--- config.mk ---
export PLATFORM = ihp-sg13g2
export DESIGN_NAME = multicycle_computer_memory_fetch_unit
export DESIGN_NICKNAME = d
export VERILOG_FILES = /design/src/rtl/multicycle_computer_memory_fetch_unit.sv
export SDC_FILE = /design/constraint.sdc
export NUM_CORES = 1
export LEC_CHECK = 0
export ABC_AREA = 1
export BUFFER_PORTS_ARGS = -buffer_cell sg13g2_buf_2
export CAP_MARGIN = 25
export CORE_MARGIN = 20
export CORE_UTILIZATION = 40
export CTS_CLUSTER_SIZE = 4
export DETAILED_ROUTE_END_ITERATION = 10
export GPL_ROUTABILITY_DRIVEN = 0
export PLACE_DENSITY = 0.77
export SLEW_MARGIN = 15
export SYNTH_ARGS = -nofsm -noshare
export SYNTH_HDL_FRONTEND = slang
export SYNTH_SLANG_ARGS = --single-unit
--- constraint.sdc ---
create_clock -name clock -period 1.7 [get_ports clock]
set_input_delay 0.085 -clock clock [delete_from_list [all_inputs] [get_ports clock]]
set_output_delay 0.085 -clock clock [all_outputs]
set_load 0.03 [all_outputs]
--- src/rtl/multicycle_computer_memory_fetch_unit.sv ---
// multicycle_computer_memory_fetch_unit: PC/IR/DR holder bridging controller strobes to a req/ack memory
module multicycle_computer_memory_fetch_unit #(
  parameter int               WIDTH       = 32,
  parameter logic [WIDTH-1:0] RESET_PC    = '0,
  parameter int               MEM_TIMEOUT = 15
) (
  input  logic             clock,
  input  logic             reset,
  input  logic             IRWrite,
  input  logic             DataRead,
  input  logic             MemWrite,
  input  logic             PCWrite,
  input  logic             AdrSrc,
  input  logic [WIDTH-1:0] ALUResult,
  input  logic [WIDTH-1:0] Result,
  input  logic [WIDTH-1:0] WriteData,
  output logic             mem_req,
  output logic             mem_we,
  output logic [WIDTH-1:0] mem_addr,
  output logic [WIDTH-1:0] mem_wdata,
  input  logic             mem_ack,
  input  logic [WIDTH-1:0] mem_rdata,
  output logic [WIDTH-1:0] PC,
  output logic [WIDTH-1:0] INSTRUCTION,
  output logic [WIDTH-1:0] READ_DATA,
  output logic             Stall,
  output logic             mem_error
);
  typedef enum logic [1:0] {IDLE, BUSY, COMPLETE, ERROR} state_t;
  typedef enum logic [1:0] {OP_FETCH, OP_LOAD, OP_STORE} op_t;
  state_t     state;
  op_t        op;
  logic [7:0] cnt;
  logic       access;
  assign access = IRWrite | DataRead | MemWrite;
  // the launch cycle stalls combinationally so the controller never advances past an unissued access
  assign Stall = reset && (state == IDLE ? access : state != COMPLETE);
  always_ff @(posedge clock) begin
    if (!reset) begin
      state       <= IDLE;
      op          <= OP_FETCH;
      cnt         <= '0;
      PC          <= RESET_PC;
      INSTRUCTION <= '0;
      READ_DATA   <= '0;
      mem_req     <= 1'b0;
      mem_we      <= 1'b0;
      mem_addr    <= '0;
      mem_wdata   <= '0;
      mem_error   <= 1'b0;
    end else begin
      case (state)
        IDLE:
          if (access) begin
            op        <= MemWrite ? OP_STORE : IRWrite ? OP_FETCH : OP_LOAD;
            mem_req   <= 1'b1;
            mem_we    <= MemWrite;
            mem_addr  <= AdrSrc ? ALUResult : PC;
            mem_wdata <= WriteData;
            cnt       <= '0;
            state     <= BUSY;
          end else if (PCWrite) begin
            PC <= Result;
          end
        BUSY:
          if (mem_ack) begin
            if (op == OP_FETCH) INSTRUCTION <= mem_rdata;
            if (op == OP_LOAD) READ_DATA <= mem_rdata;
            mem_req <= 1'b0;
            mem_we  <= 1'b0;
            state   <= COMPLETE;
          end else if (cnt == 8'(MEM_TIMEOUT - 1)) begin
            mem_error <= 1'b1;
            mem_req   <= 1'b0;
            mem_we    <= 1'b0;
            state     <= ERROR;
          end else begin
            cnt <= cnt + 8'd1;
          end
        COMPLETE: begin
          if (PCWrite) PC <= Result;
          state <= IDLE;
        end
        default: ;
      endcase
    end
  end
endmodule

# ---- Yosys cells after proc, flatten, opt, wreduce, memory -nomap -nowiden
# Index checks and enable logic that the tools add are counted.
dict set report word_totals {
  register_bits 175
  output_inout_bits 164
}
dict set report classes {
  n_mux 21
  reduce_logical 14
  bitwise_logic 3
  eq_ne 10
  n_addsub 1
}
# op count
set ops {}
lappend ops {{$mux 32} 3}
lappend ops {{$pmux 32 s2} 1}
lappend ops {{$mux 8} 3}
lappend ops {{$pmux 8 s2} 1}
lappend ops {{$reduce_and 3->1} 5}
lappend ops {{$ne 2x2->1 const B} 5}
lappend ops {{$add 8x1->8 const B} 1}
lappend ops {{$eq 8x4->1 const B} 1}
lappend ops {{$mux 2} 4}
lappend ops {{$mux 1} 6}
lappend ops {{$pmux 2 s3} 1}
lappend ops {{$eq 2x1->1 const B} 2}
lappend ops {{$logic_not 2->1} 2}
lappend ops {{$pmux 1 s2} 2}
lappend ops {{$reduce_and 2->1} 2}
lappend ops {{$reduce_and 4->1} 1}
lappend ops {{$reduce_bool 2->1} 2}
lappend ops {{$ne 3x3->1 const B} 1}
lappend ops {{$reduce_bool 3->1} 1}
lappend ops {{$eq 2x2->1 const B} 1}
lappend ops {{$or 1x1->1} 2}
lappend ops {{$logic_and 1x1->1} 1}
lappend ops {{$not 1->1} 1}

# ---- Depth between registers and ports, before layout
# Gate-level depths: netlist of run 1.
dict set report logic_depth {
  depth_word 4
  mapped_depth 9
  ltp_nobuf 9
}

# ---- Worst setup path before layout of run 1
# Ideal clock, no wire load.
dict set report synth_path {
  path_type {flip-flop to output port}
  startpoint {register state[0]}
  endpoint {output port Stall}
  n_path_buf 3
  slack_ns 0.783
  path_stages_with_launch 7
  t_required_ns 1.615
  arrival_ns 0.832
  path_cell_list {dfrbpq_1 > nor2_1 > nand2_1 > buf_8 > buf_4 > buf_2 > a21oi_1}
}
dict set report synth_between {
  elab_chain_len 3
  word_cells_on_any_way 4
}
# element line_no
set synth_rtl {}
lappend synth_rtl {{from (decl)} 31} ;# state_t state;
lappend synth_rtl {{from (signal assigned)} 40} ;# state <= IDLE;
lappend synth_rtl {{from (signal assigned)} 61} ;# state <= BUSY;
lappend synth_rtl {{from (signal assigned)} 71} ;# state <= COMPLETE;
lappend synth_rtl {{$ne 2x2->1 or $logic_not 2->1 (tied branches)} 37} ;# assign Stall = reset && (state == IDLE ? access : state != COMPLETE);
lappend synth_rtl {{$mux 1 *} 37}
lappend synth_rtl {{$logic_and 1x1->1 *} 37}
lappend synth_rtl {{to (decl)} 26} ;# output logic Stall,
# Mark *: on every way between the ends. The rest lies on a longest branch, timed or not.

# ---- Worst setup path in the final report of run 1
dict set report layout_path {
  startpoint {input port IRWrite}
  endpoint {register PC[5]}
}
dict set report layout_between {
  elab_chain_len 4
}
# element line_no
set layout_rtl {}
lappend layout_rtl {{from (decl)} 9} ;# input logic IRWrite,
lappend layout_rtl {{$or 1x1->1 (2 in series)} 35} ;# assign access = IRWrite | DataRead | MemWrite;
lappend layout_rtl {{$ne 2x2->1 (no line)} --}
lappend layout_rtl {{$reduce_and 2->1 (no line)} --}
lappend layout_rtl {{to (signal assigned)} 63} ;# PC <= Result;
lappend layout_rtl {{to (signal assigned)} 81} ;# if (PCWrite) PC <= Result;
lappend layout_rtl {{to (decl)} 23} ;# output logic [WIDTH-1:0] PC,
# Every way passes these cells.
# A chain may end at the register's enable or synchronous reset.

==> results of run 1 <==
## power by group
part           internal (W)  total (W)  switching [W]
registers           0.00611    0.00626       0.000152
logic              0.000686    0.00181        0.00112
clock network       0.00282    0.00418        0.00137
## how the worst max path moves through the flow
| stage | startpoint | end | slack (ns) |
|---|---|---|---|
| 3_5_place_dp | MemWrite | PC[6] | 0.27 |
| 2_1_floorplan | state[0] | Stall | 0.78 |
| 3_3_place_gp | MemWrite | PC[1] | 0.28 |
| 5_1_grt | IRWrite | PC[5] | 0.1 |
| 6_report | IRWrite | PC[5] | 0.18 |
| 4_1_cts | state[0] | Stall | 0.26 |
## critical path, stage by stage
cell           delay, ns
dlygate4sd3_1       0.38
buf_2               0.09
nor2_2              0.08
nand2b_2            0.07
nand2_1             0.13
nand3_1             0.41
buf_8               0.19
buf_2               0.11
o21ai_1             0.14
a21oi_1             0.07
## sequential cells by signal, summed over array words and instances, names as in the netlist
name / flops
cnt: 8
state: 2
mem_addr: 32
mem_wdata: 32
PC: 32
mem_req: 1
mem_error: 1
READ_DATA: 32
op: 2
mem_we: 1
INSTRUCTION: 32
## cells in the final DEF, fill, tap and decap left out, types with 46 or more instances in the layout
cell,count
buf_1,81
a21oi_1,190
inv_1,167
tiehi,175
dlygate4sd3_1,121
buf_2,313
nor2_1,46
nand2_1,46
dfrbpq_1,175
o21ai_1,175
## kinds of logic (layout without fill, tap and decap cells)
| family | count (synthesis) | after routing | synth area share |
|---|---|---|---|
| and+or+nand+nor | 112 | 112 | 0.0610 |
| buffers and inverters | 217 | 740 | 0.101 |
| AOI/OAI and AO/OA | 366 | 366 | 0.234 |
| other | 1 | 175 | 0.000511 |
| DFF | 175 | 175 | 0.603 |
## routing by layer
metal / vias to the layer above / part of all wire
Metal2: 3769 / 0.53
Metal4: 0 / 0.057
Metal5: - / 0
Metal1: 4197 / -
Metal3: 266 / 0.42
## area by class of cell
cell class / instances / area [sq um]
clock buffers: 49 / 1500
flip-flops and latches: 175 / 8570
fillers: 1696 / 12800
inverters: 154 / 842
repair buffers: 522 / 5560
tie cells: 175 / 1270
clock inverters: 15 / 81.6
multi-input cells: 478 / 4190
## per-stage QoR
stage	std cells	util	hold WS, ns
after global routing	1568	0.632	0.00980
after global placement	1383	0.530	0.260
after floorplan	1045	-	0.172
after detailed placement	1383	0.530	0.265
after CTS	1568	0.632	0.00258
final	1568	0.632	0.0240
## timing repair
action                     in CTS  in global routing
hold endpoints to repair      153                  0
setup endpoints to repair       0                  0
hold buffers                  121                  0
==> results.tsv, run 1 <==
metric	value	unit
outcome	finished with violations	
failing checks	max-fanout violations	
share of layout cells above drive strength 1	0.240	
Synth area leader	dfrbpq_1	
hold endpoint	mem_addr[8]	
maximum vdd drop	6.42	mV
post-CTS setup repair buffer count	0	
fin. max-slew vios	0	
WL per Instance	26.2	microns
placed cell areas	0.0185	sq mm
clk sinks	175	
DRC errors left	0	
GR Util Metal4	0.00796	
max-fanout violation count	1	
Vias	8232	
Metal3 GRT Util	0.148	
total wire length	41.1	mm
die area	0.0522	sq mm
FF+latch count, synth	175	
Root Driver	buf_8	
Synth area leaders	dfrbpq_1 (60%), a21oi_1 (12%), o21ai_1 (11%), inv_1 (5.8%), nand2_1 (2.3%)	
IO Pins	300	
Leak	984	nW
final setup fails	0	
Metal2 Track Usage GR	0.266	
worst-case reg-to-reg path depth	7	
Final WS setup	0.177	ns
Initial Util	0.408	
length of routed wiring on Metal2	21.7	mm
commonest cells in the netlist	a21oi_1 (190), dfrbpq_1 (175), o21ai_1 (175)	
Worst Tran Pin Value	0.442	ns
Worst Setup Path Type	input port to flip-flop	
HP Class	input port to flip-flop	
Metal4 wire length	2.33	mm
min Tclk post-route	1.52	ns
DR iter-0 viols	519	
pwr dens	556	mW/mm^2
final worst-path cycle share	0.896	
Synth Instances	871	
Worst Clk Skew	0.0102	ns
Fmax	0.656	GHz
Metal3 wire length	17.1	mm
Hold Crit Start	ALUResult[8]	
setup repair after global routing missed its margin	no	
worst slack at placement	0.269	ns
register area share after synthesis	0.603	
Design Power	0.0123	W
CTS clock-pin slew for the worst setup and hold paths	0.03	ns
synthesized area per cell	16.3	sq um
Worst R2R End	PC[5]	
drt pass-1 iters	4	
n_diodes	0	
nets	1691	
Slew headroom	0.824	
CP Capture Type	flip-flop	
die width	229	microns
CP max FO	8	
Layout area overhead	54.9	%
post-cts resize count	0	
setup TNS	0	ns
synth warn	1	
CTS max path bufs	3	
global route hottest layer	Metal2	
antenna violations before repair	0	
CTS H-tree depth	5	
grt total ovfl	0	
Final Hold Vio Count	0	
remaining antenna violation count	0	
Max Cap Viol	0	
CP startpoint kind	input port	
most frequent cell after synthesis	a21oi_1	
Final HPWL DP	28.7	mm
FF-to-FF Start	state[0]	
synthesized cell area	0.0142	sq mm
CTS tree	done	
worst skew pair latency	0.37	ns
cts bufs inserted	49	
Yosys cell types	22	
IO buf count	299	
Tap Cells	0	
flop2flop setup slack	0.25	ns
Final Instance Area	0.0220	sq mm
first-pass GRT wire length	60.2	mm
Hold Path Stages	5	
number of global-route vias before repair	8191	
# rows	49	
GRT Util Overall	0.102	
crit path DAT	1.76	ns
Core ar.	0.0349	sq mm
largest net degree at the start of global routing	17	
Post-synth top flop	dfrbpq_1	
Critical Path RT	1.94	ns
share of the synthesized area in the top cell type	0.603	
DR vias/cell	5.25	
Die Y	229	microns
Note: power is estimated with default switching activity, not from simulation.
==> run 2: changes to the inputs <==
--- a/config.mk
+++ b/config.mk
@@ -9,11 +9,11 @@
 export BUFFER_PORTS_ARGS = -buffer_cell sg13g2_buf_2
 export CAP_MARGIN = 25
 export CORE_MARGIN = 20
-export CORE_UTILIZATION = 40
+export CORE_UTILIZATION = 55
 export CTS_CLUSTER_SIZE = 4
 export DETAILED_ROUTE_END_ITERATION = 10
 export GPL_ROUTABILITY_DRIVEN = 0
-export PLACE_DENSITY = 0.77
+export PLACE_DENSITY = 0.95
 export SLEW_MARGIN = 15
 export SYNTH_ARGS = -nofsm -noshare
 export SYNTH_HDL_FRONTEND = slang
==> results.tsv, run 2 (synthesis results as in run 1) <==
metric	value	unit	change
outcome	finished with violations		unchanged
failing checks	max-fanout violations		unchanged
Cell Chain, Critical Path	nor2_1, nand2_1, nand3_1, buf_4, buf_1, buf_1, buf_1, o21ai_1, a21oi_1		was dlygate4sd3_1, buf_2, nor2_2, nand2b_2, nand2_1, nand3_1, buf_8, buf_2, o21ai_1, a21oi_1
Final Hold Vio Count	0		unchanged
crit path DAT	1.70	ns	was 1.76 ns
max-fanout violation count	1		unchanged
CP max FO	6		was 8
CP Capture Type	flip-flop		unchanged
most frequent CP cell	buf_1		was buf_2
worst slack at placement	0.288	ns	was 0.269 ns
IO Pins	300		unchanged
Die Y	201	microns	was 229 microns
CTS clock-pin slew for the worst setup and hold paths	0.03	ns	about the same
min Tclk post-route	1.47	ns	was 1.52 ns
final worst-path cycle share	0.863		was 0.896
Final HPWL DP	30.2	mm	was 28.7 mm
drt pass-1 iters	5		was 4
setup repair after global routing missed its margin	no		unchanged
Buffers & Inverters on Critical Path	4		unchanged
cts bufs inserted	49		unchanged
clk sinks	175		unchanged
n_diodes	0		unchanged
Worst path top cell family by delay	buffers and inverters		unchanged
Root Driver	buf_8		unchanged
IO buf count	299		unchanged
maximum vdd drop	6.42	mV	about the same
placed cell areas	0.0183	sq mm	was 0.0185 sq mm
final setup fails	0		unchanged
worst skew pair latency	0.37	ns	about the same
CP startpoint kind	flip-flop		was input port
fin. max-slew vios	0		unchanged
Metal3 wire length	18.7	mm	was 17.1 mm
cell with the largest stage delay on the worst path	dfrbpq_1		was nand3_1
Metal4 wire length	6.91	mm	was 2.33 mm
DR vias/cell	6.19		was 5.25
Vias	9698		was 8232
Final WS setup	0.233	ns	was 0.177 ns
CTS tree	done		unchanged
Final Util	0.882		was 0.632
nets	1689		was 1691
CTS H-tree depth	5		unchanged
HP Class	input port to flip-flop		unchanged
antenna violations before repair	0		unchanged
largest net degree at the start of global routing	17		unchanged
most common cell after layout, fill and taps aside	buf_2		unchanged
die width	201	microns	was 229 microns
Slew headroom	0.904		was 0.824
grt total ovfl	0		unchanged
Core ar.	0.0248	sq mm	was 0.0349 sq mm
most frequent cells in the layout	buf_2 (306), a21oi_1 (190), dfrbpq_1 (175), tiehi (175), o21ai_1 (175)		was buf_2 (313), a21oi_1 (190), dfrbpq_1 (175), tiehi (175), o21ai_1 (175)
Final Instance Area	0.0219	sq mm	was 0.0220 sq mm
Max Cap Viol	0		unchanged
Worst Tran Pin Value	0.240	ns	was 0.442 ns
Hold WS	0.0415	ns	was 0.0240 ns
Fmax	0.682	GHz	was 0.656 GHz
Initial Util	0.572		was 0.408
setup TNS	0	ns	unchanged
GRT Util Overall	0.166		was 0.102
Tap Cells	0		unchanged
Critical Path RT	1.93	ns	was 1.94 ns
total wire length	51.1	mm	was 41.1 mm
DR iter-0 viols	848		was 519
first-pass GRT wire length	73.1	mm	was 60.2 mm
length of routed wiring on Metal2	25.3	mm	was 21.7 mm
DRC errors left	0		unchanged
post-cts resize count	0		unchanged
Leak	418	nW	was 984 nW
pwr dens	569	mW/mm^2	was 556 mW/mm^2
CTS max path bufs	3		unchanged
die area	0.0403	sq mm	was 0.0522 sq mm
remaining antenna violation count	0		unchanged
Layout area overhead	54.2	%	was 54.9%
Worst Clk Skew	0.00788	ns	was 0.0102 ns
# rows	41		was 49
max incr delay on CP	0.21	ns	was 0.41 ns
share of layout cells above drive strength 1	0.234		was 0.240
WL per Instance	32.7	microns	was 26.2 microns
number of global-route vias before repair	9006		was 8191
Worst Setup Path Type	flip-flop to flip-flop		was input port to flip-flop
-- run 2: changes by cell type in the layout (fill, tap and decap cells not counted) --
cell / previous run / this run
buf_4: 1 / 3
dlygate4sd3_1: 121 / 120
buf_2: 313 / 306
buf_8: 39 / 34
buf_1: 81 / 90
-- run 2: stage by stage --
stage,std cells,power [W]
after floorplan,1045,0.00721
after global placement,1378,0.00779
after detailed placement,1378,0.00787
after CTS,1562,0.0122
after global routing,1566,0.0128
final,1566,0.0125
-- run 2: cell type report --
cell class,instances,area (sq um)
clock buffer,49,1500
clock inverter,15,81.6
fill,652,2930
inverter,154,842
multi-input combinational,478,4190
sequential,175,8570
tie,175,1270
timing repair buffer,520,5460
-- run 2: what timing repair did --
item	CTS	global route
setup buffers	0	4
hold endpoints to repair	153	0
setup endpoints to repair	0	5
hold buffers	120	0
-- run 2: worst min-delay path, cell delays in order --
cell and delay, ns:
buf_2 0.06, nand2_1 0.04, o21ai_1 0.05, o21ai_1 0.11, a21oi_1 0.04
-- run 2: final timing paths --
path / startpoint / end / slack [ns] / cells past startpoint
worst max-delay path: state[1] / PC[1] / 0.23 / 9
worst min-delay path: ALUResult[8] / mem_addr[8] / 0.04 / 5
worst max register to register: state[1] / PC[1] / 0.23 / 9
worst min register to register: mem_error / mem_error / 0.29 / 2
-- run 2: power breakdown --
part / internal [W] / switching, W
registers: 0.00611 / 0.000176
clock network: 0.00282 / 0.00147
logic: 0.000664 / 0.00123
total: 0.00959 / 0.00288
-- run 2: per-layer routing --
metal   share of wire  up-vias  track usage
Metal1              -     4181            -
Metal2           0.50     4605        0.447
Metal3           0.37      872        0.209
Metal4           0.14       40       0.0384
Metal5         0.0042        -     0.000176
==> run 3: changes to the inputs <==
==> constraint.sdc (replaced) <==
create_clock -name clock -period 1.7 [get_ports clock]
set_input_delay 0.17 -clock clock [delete_from_list [all_inputs] [get_ports clock]]
set_output_delay 0.17 -clock clock [all_outputs]
set_load 0.03 [all_outputs]
==> results.tsv, run 3 (synthesis results as in run 1) <==
metric	value	unit	change
n_diodes	0		unchanged
combinational fraction of design power	0.139		was 0.152
total wire length	44.3	mm	was 51.1 mm
share of layout cells above drive strength 1	0.246		was 0.234
number of global-route vias before repair	8055		was 9006
Vias	8732		was 9698
most common cell after layout, fill and taps aside	buf_2		unchanged
Critical Path RT	1.53	ns	was 1.93 ns
DR vias/cell	5.88		was 6.19
Worst Clk Skew	0.0152	ns	was 0.00788 ns
pwr dens	593	mW/mm^2	was 569 mW/mm^2
Layout area overhead	44.9	%	was 54.2%
setup repair after global routing missed its margin	no		unchanged
Fmax	0.668	GHz	was 0.682 GHz
post-CTS setup repair buffer count	0		unchanged
Hold WS	0.0124	ns	was 0.0415 ns
setup TNS	0	ns	unchanged
Initial Util	0.572		unchanged
crit path DAT	1.33	ns	was 1.70 ns
CTS tree	done		unchanged
flop2flop setup slack	0.22	ns	was 0.23 ns
# fillers	872		was 652
Die Y	201	microns	unchanged
WL per Instance	29.8	microns	was 32.7 microns
DR iter-0 viols	889		was 848
CTS clock-pin slew for the worst setup and hold paths	0.03	ns	about the same
antenna violations before repair	0		unchanged
CP Capture Type	output pin		was flip-flop
Hold Path Stages	3		was 5
failing checks	max-fanout violations		unchanged
Final HPWL DP	30.0	mm	was 30.2 mm
min Tclk post-route	1.50	ns	was 1.47 ns
most frequent cells in the layout	buf_2 (304), a21oi_1 (190), dfrbpq_1 (175), tiehi (175), o21ai_1 (175)		was buf_2 (306), a21oi_1 (190), dfrbpq_1 (175), tiehi (175), o21ai_1 (175)
post-cts resize count	0		unchanged
final worst-path cycle share	0.880		was 0.863
clk sinks	175		unchanged
GRT Util Overall	0.140		was 0.166
fin. max-slew vios	0		unchanged
area of the multi-input gates	0.00419	sq mm	unchanged
max incr delay on CP	0.22	ns	was 0.21 ns
internal power	0.00948	W	was 0.00959 W
Max Cap Viol	0		unchanged
Slew headroom	0.877		was 0.904
Worst path top cell family by delay	buffers and inverters		unchanged
die width	201	microns	unchanged
Cell Chain, Critical Path	nor2_1, nand2_1, buf_1, a21oi_1, buf_2		was nor2_1, nand2_1, nand3_1, buf_4, buf_1, buf_1, buf_1, o21ai_1, a21oi_1
grt total ovfl	0		unchanged
Buffers & Inverters on Critical Path	2		was 4
Clk pwr share	0.348		was 0.345
first-pass GRT wire length	62.4	mm	was 73.1 mm
cts bufs inserted	49		unchanged
die area	0.0403	sq mm	unchanged
CP startpoint kind	flip-flop		unchanged
register area	0.00857	sq mm	unchanged
Tap Cells	0		unchanged
IO Pins	300		unchanged
Crit. path cell count	5		was 9
sequential power share	0.513		was 0.504
Leak	447	nW	was 418 nW
CP max FO	8		was 6
max-fanout violation count	1		unchanged
DRC errors left	0		unchanged
largest net degree at the start of global routing	17		unchanged
outcome	finished with violations		unchanged
cell with the largest stage delay on the worst path	nand2_1		was dfrbpq_1
remaining antenna violation count	0		unchanged
worst-case reg-to-reg path depth	7		was 9
Net Switching	0.00274	W	was 0.00288 W
# rows	41		unchanged
maximum vdd drop	9.34	mV	was 6.42 mV
Sw Share	0.224		was 0.231
worst skew pair latency	0.38	ns	was 0.37 ns
Worst Setup Path Type	flip-flop to output pin		was flip-flop to flip-flop
Core ar.	0.0248	sq mm	unchanged
final setup fails	0		unchanged
nets	1608		was 1689
Hold Buf Count CTS	34		was 120
drt pass-1 iters	5		unchanged
IO buf count	299		unchanged
CTS max path bufs	3		unchanged
HP Class	input port to flip-flop		unchanged
Root Driver	buf_8		unchanged
Worst Tran Pin Value	0.309	ns	was 0.240 ns
CTS H-tree depth	5		unchanged
Final Hold Vio Count	0		unchanged
run 3: cell types whose count changed in the layout (fill, tap and decap cells not counted):
cell           change
dlygate4sd3_1     -81
buf_1              +2
buf_2              -2
run 3: final timing paths:
path | from | endpoint
worst max-delay path | state[1] | Stall
worst min-delay path | Result[13] | PC[13]
worst max register to register | state[1] | PC[16]
worst min register to register | INSTRUCTION[31] | INSTRUCTION[31]
run 3: power by group through the flow:
stage | Clock [W] | Combinational, W | Sequential [W]
finish | 0.00425 | 0.00170 | 0.00627
global route | 0.00445 | 0.00183 | 0.00629
CTS | 0.00420 | 0.00164 | 0.00626
detailed placement | 0 | 0.00156 | 0.00630
global placement | 0 | 0.00151 | 0.00628
floorplan | 0 | 0.000584 | 0.00662
run 3: layer usage:
metal	track usage	vias to the layer above	wire [microns]
Metal1	-	4023	-
Metal2	0.387	4077	22800
Metal3	0.186	626	16700
Metal4	0.0131	6	4870
Metal5	0	-	28
run 3: tightest hold or removal path, stage by stage:
cell	delay, ns
buf_2	0.06
o21ai_1	0.09
a21oi_1	0.03
run 3: stage by stage:
stage	power (W)	util	cell area [sq um]	instances	worst slack, ns
3_3_place_gp	0.00779	0.739	18400	1382	0.297
3_5_place_dp	0.00786	0.739	18400	1382	0.244
5_1_grt	0.0126	0.829	20600	1485	0.0641
6_report	0.0122	0.829	20600	1485	0.204
4_1_cts	0.0121	0.826	20500	1480	0.165
2_1_floorplan	0.00721	-	15500	1045	0.698
run 3: layout make-up:
cell class	count	share of cell area
sequential	175	0.416
clock buffer	49	0.0730
timing repair buffer	439	0.201
tie	175	0.0617
clock inverter	15	0.00396
multi-input combinational	478	0.204
inverter	154	0.0409
